File: config.mk
export PLATFORM = asap7
export DESIGN_NAME = ritc_user_bus_master
export DESIGN_NICKNAME = d
export VERILOG_FILES = /design/src/rtl/ritc_bus_pkg.sv /design/src/rtl/ritc_cmd_fifo.sv /design/src/rtl/ritc_user_bus_master.sv
export SDC_FILE = /design/constraint.sdc
export NUM_CORES = 1
export LEC_CHECK = 0
export BUFFER_PORTS_ARGS = -buffer_cell BUFx2_ASAP7_75t_R
export CAP_MARGIN = 10
export CORE_MARGIN = 1
export CORE_UTILIZATION = 50
export CORNER = BC
export CTS_BUF_LIST = BUFx8_ASAP7_75t_R BUFx16f_ASAP7_75t_R
export DETAILED_ROUTE_END_ITERATION = 10
export PLACE_DENSITY_LB_ADDON = 0.2
export SYNTH_ARGS = -nofsm -noshare
export SYNTH_HDL_FRONTEND = slang
export SYNTH_SLANG_ARGS = --single-unit
File: constraint.sdc
# times in ps, capacitances in fF
create_clock -name user_clk_i -period 441 [get_ports user_clk_i]
set_input_delay 44.1 -clock user_clk_i [delete_from_list [all_inputs] [get_ports user_clk_i]]
set_output_delay 44.1 -clock user_clk_i [all_outputs]
set_load 5 [all_outputs]
File: src/rtl/ritc_bus_pkg.sv
// Shared widths, FSM state encoding and command record for the user register-bus master.
package ritc_bus_pkg;

  localparam int unsigned ADDR_W   = 4;
  localparam int unsigned DAT_W    = 32;
  localparam int unsigned RD_CNT_W = 3;

  typedef enum logic [1:0] {
    ST_IDLE    = 2'd0,
    ST_ISSUE   = 2'd1,
    ST_WAIT_RD = 2'd2,
    ST_RESP    = 2'd3
  } bus_state_e;

  typedef struct packed {
    logic              wr;
    logic [ADDR_W-1:0] addr;
    logic [DAT_W-1:0]  dat;
  } bus_cmd_t;

endpackage

File: src/rtl/ritc_cmd_fifo.sv
// First-word-fall-through command buffer; head_o is valid whenever empty_o is low.
module ritc_cmd_fifo
  import ritc_bus_pkg::*;
#(
  parameter int unsigned DEPTH = 4
) (
  input  logic     clk,
  input  logic     rst,
  input  logic     push_i,
  input  bus_cmd_t push_cmd_i,
  input  logic     pop_i,
  output bus_cmd_t head_o,
  output logic     full_o,
  output logic     empty_o
);

  localparam int unsigned PTR_W = (DEPTH > 1) ? $clog2(DEPTH) : 1;
  localparam int unsigned CNT_W = PTR_W + 1;

  bus_cmd_t         mem_q [DEPTH];
  logic [PTR_W-1:0] wr_ptr_q, wr_ptr_d;
  logic [PTR_W-1:0] rd_ptr_q, rd_ptr_d;
  logic [CNT_W-1:0] count_q, count_d;
  logic             full_q, full_d;
  logic             empty_q, empty_d;
  logic             do_push, do_pop;

  // Power-of-two depth lets the pointers wrap by plain overflow.
  always_comb begin
    do_push  = push_i && !full_q;
    do_pop   = pop_i && !empty_q;
    wr_ptr_d = wr_ptr_q;
    rd_ptr_d = rd_ptr_q;
    count_d  = count_q;
    if (do_push) wr_ptr_d = wr_ptr_q + PTR_W'(1);
    if (do_pop)  rd_ptr_d = rd_ptr_q + PTR_W'(1);
    case ({do_push, do_pop})
      2'b10:   count_d = count_q + CNT_W'(1);
      2'b01:   count_d = count_q - CNT_W'(1);
      default: count_d = count_q;
    endcase
    full_d  = (count_d == CNT_W'(DEPTH));
    empty_d = (count_d == '0);
  end

  always_ff @(posedge clk or posedge rst) begin
    if (rst) begin
      wr_ptr_q <= '0;
      rd_ptr_q <= '0;
      count_q  <= '0;
      full_q   <= 1'b0;
      empty_q  <= 1'b1;
    end else begin
      wr_ptr_q <= wr_ptr_d;
      rd_ptr_q <= rd_ptr_d;
      count_q  <= count_d;
      full_q   <= full_d;
      empty_q  <= empty_d;
    end
  end

  always_ff @(posedge clk) begin
    if (do_push) mem_q[wr_ptr_q] <= push_cmd_i;
  end

  assign head_o  = mem_q[rd_ptr_q];
  assign full_o  = full_q;
  assign empty_o = empty_q;

endmodule

File: src/rtl/ritc_user_bus_master.sv
// Buffers user commands and replays them one at a time on the datapath register bus,
// returning one response per command in acceptance order.
module ritc_user_bus_master
  import ritc_bus_pkg::*;
#(
  parameter int unsigned READ_LATENCY   = 2,
  parameter int unsigned CMD_FIFO_DEPTH = 4
) (
  input  logic              user_clk_i,
  input  logic              user_rst_i,
  input  logic              cmd_valid_i,
  output logic              cmd_ready_o,
  input  logic              cmd_wr_i,
  input  logic [ADDR_W-1:0] cmd_addr_i,
  input  logic [DAT_W-1:0]  cmd_dat_i,
  output logic              rsp_valid_o,
  input  logic              rsp_ready_i,
  output logic              rsp_wr_o,
  output logic [DAT_W-1:0]  rsp_dat_o,
  output logic              user_sel_o,
  output logic [ADDR_W-1:0] user_addr_o,
  output logic              user_wr_o,
  output logic              user_rd_o,
  output logic [DAT_W-1:0]  user_dat_o,
  input  logic [DAT_W-1:0]  user_dat_i,
  output logic              busy_o
);

  bus_state_e          state_q, state_d;
  logic [RD_CNT_W-1:0] cnt_q, cnt_d;
  logic                user_sel_q, user_sel_d;
  logic                user_wr_q, user_wr_d;
  logic                user_rd_q, user_rd_d;
  logic [ADDR_W-1:0]   user_addr_q, user_addr_d;
  logic [DAT_W-1:0]    user_dat_q, user_dat_d;
  logic                rsp_valid_q, rsp_valid_d;
  logic                rsp_wr_q, rsp_wr_d;
  logic [DAT_W-1:0]    rsp_dat_q, rsp_dat_d;

  bus_cmd_t            push_cmd;
  bus_cmd_t            head;
  logic                fifo_pop;
  logic                fifo_full;
  logic                fifo_empty;

  assign push_cmd = '{wr: cmd_wr_i, addr: cmd_addr_i, dat: cmd_dat_i};

  ritc_cmd_fifo #(
    .DEPTH (CMD_FIFO_DEPTH)
  ) u_cmd_fifo (
    .clk        (user_clk_i),
    .rst        (user_rst_i),
    .push_i     (cmd_valid_i),
    .push_cmd_i (push_cmd),
    .pop_i      (fifo_pop),
    .head_o     (head),
    .full_o     (fifo_full),
    .empty_o    (fifo_empty)
  );

  // Bus strobes are computed one state ahead so they are registered during ISSUE.
  always_comb begin
    state_d     = state_q;
    cnt_d       = cnt_q;
    user_sel_d  = 1'b0;
    user_wr_d   = 1'b0;
    user_rd_d   = 1'b0;
    user_addr_d = user_addr_q;
    user_dat_d  = user_dat_q;
    rsp_valid_d = rsp_valid_q;
    rsp_wr_d    = rsp_wr_q;
    rsp_dat_d   = rsp_dat_q;
    fifo_pop    = 1'b0;
    case (state_q)
      ST_IDLE: begin
        if (!fifo_empty) begin
          fifo_pop    = 1'b1;
          state_d     = ST_ISSUE;
          user_sel_d  = 1'b1;
          user_wr_d   = head.wr;
          user_rd_d   = !head.wr;
          user_addr_d = head.addr;
          user_dat_d  = head.dat;
        end
      end
      ST_ISSUE: begin
        if (user_wr_q) begin
          state_d     = ST_RESP;
          rsp_valid_d = 1'b1;
          rsp_wr_d    = 1'b1;
          rsp_dat_d   = '0;
        end else begin
          state_d = ST_WAIT_RD;
          cnt_d   = RD_CNT_W'(1);
        end
      end
      ST_WAIT_RD: begin
        // cnt_q counts cycles elapsed since the read strobe.
        if (cnt_q == RD_CNT_W'(READ_LATENCY)) begin
          state_d     = ST_RESP;
          cnt_d       = '0;
          rsp_valid_d = 1'b1;
          rsp_wr_d    = 1'b0;
          rsp_dat_d   = user_dat_i;
        end else begin
          cnt_d = cnt_q + RD_CNT_W'(1);
        end
      end
      ST_RESP: begin
        if (rsp_ready_i) begin
          state_d     = ST_IDLE;
          rsp_valid_d = 1'b0;
        end
      end
      default: state_d = ST_IDLE;
    endcase
  end

  always_ff @(posedge user_clk_i or posedge user_rst_i) begin
    if (user_rst_i) begin
      state_q     <= ST_IDLE;
      cnt_q       <= '0;
      user_sel_q  <= 1'b0;
      user_wr_q   <= 1'b0;
      user_rd_q   <= 1'b0;
      user_addr_q <= '0;
      user_dat_q  <= '0;
      rsp_valid_q <= 1'b0;
      rsp_wr_q    <= 1'b0;
      rsp_dat_q   <= '0;
    end else begin
      state_q     <= state_d;
      cnt_q       <= cnt_d;
      user_sel_q  <= user_sel_d;
      user_wr_q   <= user_wr_d;
      user_rd_q   <= user_rd_d;
      user_addr_q <= user_addr_d;
      user_dat_q  <= user_dat_d;
      rsp_valid_q <= rsp_valid_d;
      rsp_wr_q    <= rsp_wr_d;
      rsp_dat_q   <= rsp_dat_d;
    end
  end

  assign cmd_ready_o = !fifo_full;
  assign busy_o      = !fifo_empty || (state_q != ST_IDLE);
  assign user_sel_o  = user_sel_q;
  assign user_wr_o   = user_wr_q;
  assign user_rd_o   = user_rd_q;
  assign user_addr_o = user_addr_q;
  assign user_dat_o  = user_dat_q;
  assign rsp_valid_o = rsp_valid_q;
  assign rsp_wr_o    = rsp_wr_q;
  assign rsp_dat_o   = rsp_dat_q;

endmodule

==> impl_metrics.toml, run 1 <==
[outcome]
outcome = "finished clean"

[clock_tree]
clockRootBuffer = "BUFx8"
cts_sinks = 235
clkTransAtPathRegs_ps = 12
cts_buffers = 27
clk_latency_ps = 62
cts_buffer_depth = 3
h-tree-depth = 1
cts_setup_buffers = 0
cts_tree = "built"

[floorplanning]
die-width_um = 19.34
initial_core_util = 0.5114
dieArea_sq_um = 374.0
num_rows = 63
ios = 148
core_sq_um = 293.9
die_h_um = 19.34

[setup_path]
max_stage_delay_ps = 79
end_kind = "register"
crit_slowest_cell = "INVx2"
crit_family = "simple AND/OR/NAND/NOR gates"
r2r_slack_ps = 119
path_buf_inv = 1
path_cells = "NAND3x1 -> INVx2 -> AND3x1 -> AO21x1 -> XNOR2x2"
critPathLaunchType = "register"
crit_start = "state_q[1]"
worstPathArrival_ps = 371
worstPathRequired_ps = 490
r2r_start = "state_q[1]"
critPathKind = "reg2reg"
crit_fanout = 44

[sta]
fin_crit_sh = 0.7295
hold_viol = 0
max_slew_margin = 0.3699
worst_pin_slew_ps = 201.6
hold_ws_ps = 6.416
finalSetupViolations = 0
rsz0062_at_grt = "false"
final.setup.tns_ps = 0
fin_crit_ps = 321.7
fmax_ghz = 3.108
skew_ps = 4.068
timing.final.max_slew_violations = 0

[global_routing]
grt.busiest_layer = "M2"
m4_usage = 0.02206
grt_use_m2 = 0.2214
grt_overflow_total = 0
grt_pass1_vias = 9292
grt_pass1_wl_um = 4464
grt_use_m3 = 0.1767
groute.usage.overall = 0.09011
grt_max_degree = 57

[synthesis]
ys_async_sr_fraction = 0.3702
synth_area_sq_um = 150.3
synth_cell_type_count = 31
post_synth_inst_count = 1076
ys_warn_count = 1
ys_top_cells_by_area = "DFFHQNx1 (29%), DFFASRHQNx1 (22%), NAND2x1 (8.6%)"
synthTopCellsByCount = "INVx1 (158), DFFHQNx1 (148), NAND2x1 (148), OA21x2 (113), DFFASRHQNx1 (87)"
ys_seq_elements = 235
synth.most_common_cell = "INVx1"
avgSynthCellArea_sq_um = 0.1397
synth_top_area_frac = 0.2871
ys_seq_area_frac = 0.5065
synthFlopType = "DFFHQNx1"
yosysTopAreaCell = "DFFHQNx1"

[drt]
dr.pass1.iters = 4
route.vias.total = 9975
avgViaCountPerCell = 6.686
drt-initial-drc-count = 240
wl_per_cell_um = 1.847
drc = 0
drt-total-wl_um = 2756
ant_nets = 0

[power_and_ir_drop]
p_switching_w = 0.001522
seqPwrFrac = 0.404
ir_drop_mv = 7.458
swShare = 0.3483
power_frac_clock = 0.143
power_leakage_nw = 93.31
power_density_mw_per_mm2 = 25020
pwr-share-comb = 0.453
intPower_w = 0.002847

[layout]
fin_cells = 1492
final_cell_area_sq_um = 174.6
antennaDiodeCount = 0
area_growth_pct = 16.18
nets = 1419
drive_gt1_frac = 0.3660

[placement]
post-dp-hpwl_um = 1701
port_buffers = 147
gp_congestion = 0.5529
post_dp_cell_area_sq_um = 163.1
placed_cells = 1374

[hold_path]
holdCritPathClass = "in2reg"
min_from = "user_dat_i[11]"

[flow_run]
drv_cap = 0
-- metrics by stage --
stage | total power [W] | utilization | setup slack (ps)
2_1_floorplan | 0.003543 | - | 168.8
3_3_place_gp | 0.003733 | 0.5540 | 124.3
3_5_place_dp | 0.003754 | 0.5549 | 122.7
4_1_cts | 0.004386 | 0.5938 | 120.9
5_1_grt | 0.004524 | 0.5941 | 106.7
6_report | 0.004369 | 0.5941 | 119.3
-- power groups by stage --
stage / combinational (W) / clock, W / sequential, W
after floorplan: 0.00180 / 0 / 0.00175
after global placement: 0.00195 / 0 / 0.00178
after detailed placement: 0.00197 / 0 / 0.00179
after CTS: 0.00199 / 0.000632 / 0.00177
after global routing: 0.00208 / 0.000657 / 0.00179
final: 0.00198 / 0.000626 / 0.00176
-- routing by layer --
layer	part of all wire	wire length (um)	vias up
M3	0.46	1275	457
M1	-	-	3959
M6	0	0	0
M5	0.033	92	0
M2	0.42	1152	5450
M7	0	0	-
M4	0.085	235	109
-- state kept, by name, indices dropped and copies added, names as in the netlist, 2 cells and up --
name                 count
u_cmd_fifo.wr_ptr_q      2
cnt_q                    3
rsp_dat_o               32
user_dat_o              32
user_addr_o              4
u_cmd_fifo.mem_q       148
state_q                  2
u_cmd_fifo.count_q       3
u_cmd_fifo.rd_ptr_q      2
-- final timing paths --
| check | endpoint | depth (start not counted) |
|---|---|---|
| max | u_cmd_fifo.count_q[2] | 5 |
| min | rsp_dat_o[11] | 3 |
| max reg2reg | u_cmd_fifo.count_q[2] | 5 |
| min reg2reg | u_cmd_fifo.mem_q[3][5] | 2 |
| max in group asynchronous | rsp_dat_o[29] | 3 |
| min in group asynchronous | user_dat_o[1] | 2 |
-- cells in the final DEF, fill, tap and decap left out, drive strengths merged --
cell type  synthesis  routed
AND2               4       4
AO32               1       1
AND3               5       5
OAI21              1       1
DFFASRHQN         87      87
INV              160     176
AOI221             1       1
AND4               3       3
AOI21              1       1
OA21             113     113
TIEHI              1      87
AO21              85      85
NAND2            149     149
AND5               5       5
XNOR2              7       7
BUF               73     261
AO22              32      32
OR2                1       1
NAND3              1       1
OA211             73      73
OR3               42      42
NOR2              80      80
DFFHQN           148     148
AO221              3       3
-- worst reg2reg max path: cells and delay by family (launching register included) --
kind                      cells  stage delay, ps
and+or+nand+nor               2             113
buffers and inverters         1              85
DFF                           1              76
AOI/OAI and AO/OA             1              15
xor gates and xnor gates      1              20
-- cell families (layout without fill, tap and decap cells) --
logic type,count (synthesis),count (layout),synth area share
and+or+nand+nor,290,290,0.1721
other,1,87,0.0002910
AOI/OAI and AO/OA,310,310,0.2203
buffers and inverters,233,437,0.09332
DFF,235,235,0.5065
xor gates and xnor gates,7,7,0.007469
-- timing repair --
| action | CTS | global route |
|---|---|---|
| hold endpoints to repair | 160 | 1 |
| hold buffers | 68 | 1 |
| gates resized for setup | 0 | 0 |
| setup endpoints to repair | 0 | 0 |
-- final cells by class --
type | instances | area [sq um]
tie | 87 | 3.805
multi-input combinational | 607 | 60.16
fill | 1594 | 119.3
sequential | 235 | 76.14
clock inverter | 16 | 0.7290
tap | 126 | 3.674
timing repair buffer | 228 | 17.26
clock buffer | 33 | 5.774
inverter | 160 | 7.086
(Power assumes the default switching activity.)
==> run 2: changes to the inputs <==
clock period = 310 ps   (was 441 ps; I/O delays follow)
==> run 2 against run 1 <==
Effect of this change:
- combinational power grew 45%
- worst setup slack lost 65 ps
- via count grew 3.5%
- largest power group unchanged
- wire length grew 2.2%
==> impl_metrics.toml, run 2 (same netlist as run 1, synthesis figures left out) <==
[drt]
wl_per_cell_um = 1.790
wl_m2_um = 1163
ant_nets = 0
drt-initial-drc-count = 254
route.vias.total = 10330
dr.pass1.iters = 4
drt-total-wl_um = 2817
route.m4.wl_um = 257
m3WireLength_um = 1293
avgViaCountPerCell = 6.562
drc = 0

[power_and_ir_drop]
pwr-share-comb = 0.459
swShare = 0.3488
p_switching_w = 0.002188
intPower_w = 0.004085
ir_drop_mv = 10.25
seqPwrFrac = 0.396
finalPower_w = 0.006273
power_leakage_nw = 97.10
power_density_mw_per_mm2 = 34700
power_frac_clock = 0.145

[sta]
max_slew_margin = 0.4696
fmax_ghz = 3.915
fin_crit_ps = 255.4
rsz0062_at_grt = "false"
finalSetupViolations = 0
skew_ps = 3.917
worst_pin_slew_ps = 169.7
hold_viol = 0
timing.final.max_slew_violations = 0
fin_crit_sh = 0.8240
final.setup.tns_ps = 0

[floorplanning]
core_sq_um = 293.9
ios = 148
num_rows = 63
dieArea_sq_um = 374.0
initial_core_util = 0.5114
die_h_um = 19.34
die-width_um = 19.34

[placement]
port_buffers = 147
gp_congestion = 0.5460
post-dp-hpwl_um = 1756

[clock_tree]
cts.repair.resized = 0
cts_sinks = 235
cts_buffers = 27
clk_latency_ps = 62
cts_tree = "built"
cts_buffer_depth = 3
h-tree-depth = 1
clkTransAtPathRegs_ps = 12
clockRootBuffer = "BUFx8"

[setup_path]
worstPathArrival_ps = 312
end_kind = "register"
crit_fanout = 17
critPathLaunchType = "register"
rr_worst_depth = 5
critPathKind = "reg2reg"
worstPathRequired_ps = 367

[hold_path]
holdCritPathClass = "in2async"

[layout]
fillers = 1550
final_common_cell = "BUFx2"
top_register = "u_cmd_fifo.mem_q"
area_growth_pct = 20.26
drive_gt1_frac = 0.4061
antennaDiodeCount = 0
nets = 1501
mostFrequentLayoutCells = "BUFx2 (290), INVx1 (165), NAND2x1 (148), DFFHQNx1 (148), OA21x2 (113)"
regArea_sq_um = 76.14
multi_input_area_sq_um = 60.16
utilization = 0.6150
largest_register_ffs = 148

[global_routing]
grt_overflow_total = 0
grt_pass1_wl_um = 4561
groute.usage.overall = 0.09222
grt_pass1_vias = 9561
grt_max_degree = 89

[outcome]
outcome = "finished clean"

[flow_run]
drv_cap = 0
run 2: changes by cell type in the layout (fill, tap and decap cells not counted):
| cell | before | now |
|---|---|---|
| BUFx12f | 1 | 0 |
| BUFx8 | 33 | 34 |
| BUFx3 | 6 | 15 |
| INVx3 | 0 | 1 |
| INVx2 | 4 | 8 |
| BUFx2 | 216 | 290 |
| INVx1 | 171 | 165 |
run 2: final cells by class:
type                       instances  area share
sequential                       235      0.4212
multi-input combinational        607      0.3328
timing repair buffer             310      0.1282
inverter                         160     0.03920
clock buffer                      34     0.03291
tie                               87     0.02105
tap                              126     0.02033
clock inverter                    15    0.004275
run 2: stage by stage:
stage	cell area, sq um	cells	hold slack [ps]	worst slack (ps)
final	180.8	1574	3.821	54.55
after global routing	180.8	1574	2.048	41.30
after global placement	163.5	1381	44.74	58.53
after floorplan	154.1	1162	34.43	50.93
after detailed placement	163.6	1382	44.69	57.06
after CTS	180.8	1574	2.677	54.60
run 2: timing repair:
action,4_1_cts,5_1_grt
endpoints found under the setup margin,0,0
setup buffers,0,0
hold buffers,143,0
hold endpoints to repair,210,0
run 2: critical path, cell delays in order (launching register included):
cell and delay [ps]:
DFFASRHQNx1 69, NAND3x1 55, INVx2 37, BUFx3 35
AND5x1 24, AO221x1 21
run 2: layer usage:
layer	track usage	up-vias	part of all wire
M7	0	-	0
M6	0	0	0
M5	0.02350	0	0.037
M4	0.02163	107	0.091
M3	0.1796	500	0.46
M2	0.2279	5599	0.41
M1	-	4123	-
run 2: power groups by stage:
stage / Combinational, W / Sequential (W) / Clock, W
after floorplan: 0.00255 / 0.00249 / 0
final: 0.00288 / 0.00248 / 0.000911
after global placement: 0.00281 / 0.00251 / 0
after detailed placement: 0.00283 / 0.00252 / 0
after global routing: 0.00302 / 0.00252 / 0.000959
after CTS: 0.00288 / 0.00249 / 0.000921
run 2: path summary, 6_finish.rpt:
| path | from | end | slack, ps |
|---|---|---|---|
| worst max-delay path | state_q[0] | u_cmd_fifo.empty_o | 55 |
| worst min-delay path | user_rst_i | user_dat_o[1] | 4 |
| worst max register to register | state_q[0] | u_cmd_fifo.empty_o | 55 |
| worst min register to register | u_cmd_fifo.mem_q[3][1] | u_cmd_fifo.mem_q[3][1] | 45 |
| max in group asynchronous | user_rst_i | rsp_dat_o[24] | 220 |
| min in group user_clk_i | user_dat_i[18] | rsp_dat_o[18] | 6 |
==> run 3: changes to the inputs <==
clock period = 267 ps   (was 310 ps; I/O delays follow)
==> run 3 against run 2 <==
Effect of this change:
- die area did not move
- largest power group unchanged
- clock skew fell by 0.30 ps
- sequential power rose by 17%
- non-clock buffer count rose by 33
- first-iteration DRC count fell by 26%
- register-to-register slack got worse by 44 ps
- combinational power rose by 20%
- sequential cell count did not move
- hold slack got worse by 0.82 ps
- highest routed layer unchanged
==> impl_metrics.toml, run 3 (same netlist as run 1, synthesis figures left out) <==
[layout]
mostFrequentLayoutCells = "BUFx2 (316), INVx1 (173), NAND2x1 (148), DFFHQNx1 (148), OA21x2 (113)"
top_register = "u_cmd_fifo.mem_q"
drive_gt1_frac = 0.4139
nets = 1534
antennaDiodeCount = 0
largest_register_ffs = 148
area_growth_pct = 22.14
final_common_cell = "BUFx2"

[placement]
post-dp-hpwl_um = 1746
gp_congestion = 0.5384
port_buffers = 147
dp_slack_ps = 58.96

[floorplanning]
die-width_um = 19.34
die_h_um = 19.34
num_rows = 63
dieArea_sq_um = 374.0
ios = 148
core_sq_um = 293.9
initial_core_util = 0.5114

[clock_tree]
cts.repair.resized = 0
clockRootBuffer = "BUFx8"
clkTransAtPathRegs_ps = 12
h-tree-depth = 1
cts_buffers = 27
clk_latency_ps = 62
cts_buffer_depth = 3
cts_sinks = 235
cts_tree = "built"

[sta]
max_slew_margin = 0.2971
worst_pin_slew_ps = 224.9
hold_viol = 0
hold_ws_ps = 3.006
final.setup.tns_ps = 0
finalSetupViolations = 0
fin_crit_sh = 0.9588
fin_crit_ps = 256.0
skew_ps = 3.616
rsz0062_at_grt = "false"
layout_setup_ws_ps = 10.99
timing.final.max_slew_violations = 0
fmax_ghz = 3.906

[power_and_ir_drop]
seqPwrFrac = 0.392
power_leakage_nw = 99.72
intPower_w = 0.004816
power_frac_clock = 0.138
p_switching_w = 0.002552
power_density_mw_per_mm2 = 40140
swShare = 0.3464
pwr-share-comb = 0.471
finalPower_w = 0.007368
ir_drop_mv = 12.11

[setup_path]
worstPathArrival_ps = 303
path_cells = "BUFx24 -> NAND2x1 -> OA211x2 -> OR3x1 -> OA21x2"
worstPathRequired_ps = 314
crit_fanout = 104
critPathKind = "reg2reg"
critPathLaunchType = "register"
max_stage_delay_ps = 52
end_kind = "register"
crit_slowest_cell = "DFFASRHQNx1"

[drt]
wl_per_cell_um = 1.760
dr.pass1.iters = 3
route.vias.total = 10460
m3WireLength_um = 1321
route.m4.wl_um = 249
drc = 0
ant_nets = 0
avgViaCountPerCell = 6.511
wl_m2_um = 1152
drt-initial-drc-count = 189
drt-total-wl_um = 2828

[outcome]
outcome = "finished clean"

[flow_run]
drv_cap = 0

[global_routing]
groute.usage.overall = 0.09152
grt_overflow_total = 0
grt_pass1_vias = 9621
grt_pass1_wl_um = 4543
grt_max_degree = 105

[hold_path]
holdCritPathClass = "in2reg"
[run 3: final timing paths]
path	slack, ps	from	cells past startpoint	to
max	11	u_cmd_fifo.rd_ptr_q[1]	5	user_dat_o[25]
min	3	user_dat_i[30]	4	rsp_dat_o[30]
max reg2reg	11	u_cmd_fifo.rd_ptr_q[1]	5	user_dat_o[25]
min reg2reg	45	u_cmd_fifo.mem_q[3][9]	2	u_cmd_fifo.mem_q[3][9]
max in group asynchronous	177	user_rst_i	5	rsp_dat_o[27]
min in group asynchronous	9	user_rst_i	4	user_dat_o[1]
[run 3: stage by stage]
| stage | instance area [sq um] | utilization | std cells |
|---|---|---|---|
| after floorplan | 154.1 | - | 1162 |
| after global placement | 164.7 | 0.5602 | 1388 |
| after detailed placement | 164.9 | 0.5610 | 1389 |
| after CTS | 183.5 | 0.6243 | 1606 |
| after global routing | 183.6 | 0.6246 | 1607 |
| final | 183.6 | 0.6246 | 1607 |
[run 3: critical path: cells and delay by family, from the launching register on]
| family | cells | cell delay (ps) |
|---|---|---|
| AND/OR/NAND/NOR | 2 | 51 |
| flip-flops | 1 | 52 |
| buffers and inverters | 1 | 29 |
| AO/OA/AOI/OAI | 2 | 40 |
[run 3: power by group through the flow]
stage / clock network [W] / registers, W / logic, W
2_1_floorplan: 0 / 0.00289 / 0.00297
3_3_place_gp: 0 / 0.00292 / 0.00328
3_5_place_dp: 0 / 0.00292 / 0.00331
4_1_cts: 0.00102 / 0.00289 / 0.00345
5_1_grt: 0.00107 / 0.00292 / 0.00361
6_report: 0.00101 / 0.00289 / 0.00347
[run 3: final cells by class]
| type | instances | area, sq um |
|---|---|---|
| fill | 1520 | 110.4 |
| tap | 126 | 3.674 |
| clock buffer | 32 | 5.599 |
| timing repair buffer | 343 | 26.36 |
| tie | 87 | 3.805 |
| inverter | 160 | 7.086 |
| clock inverter | 17 | 0.7582 |
| multi-input combinational | 607 | 60.16 |
| sequential | 235 | 76.14 |
[run 3: timing repair]
action                    4_1_cts  5_1_grt
setup buffers                   0        0
hold endpoints to repair      210        1
hold buffers                  168        1
[run 3: per-layer routing]
layer,global-route usage,up-vias,part of all wire
M5,0.02272,0,0.037
M1,-,4189,-
M7,0,-,0
M6,0,0,0
M3,0.1809,546,0.47
M4,0.02100,114,0.088
M2,0.2237,5614,0.41
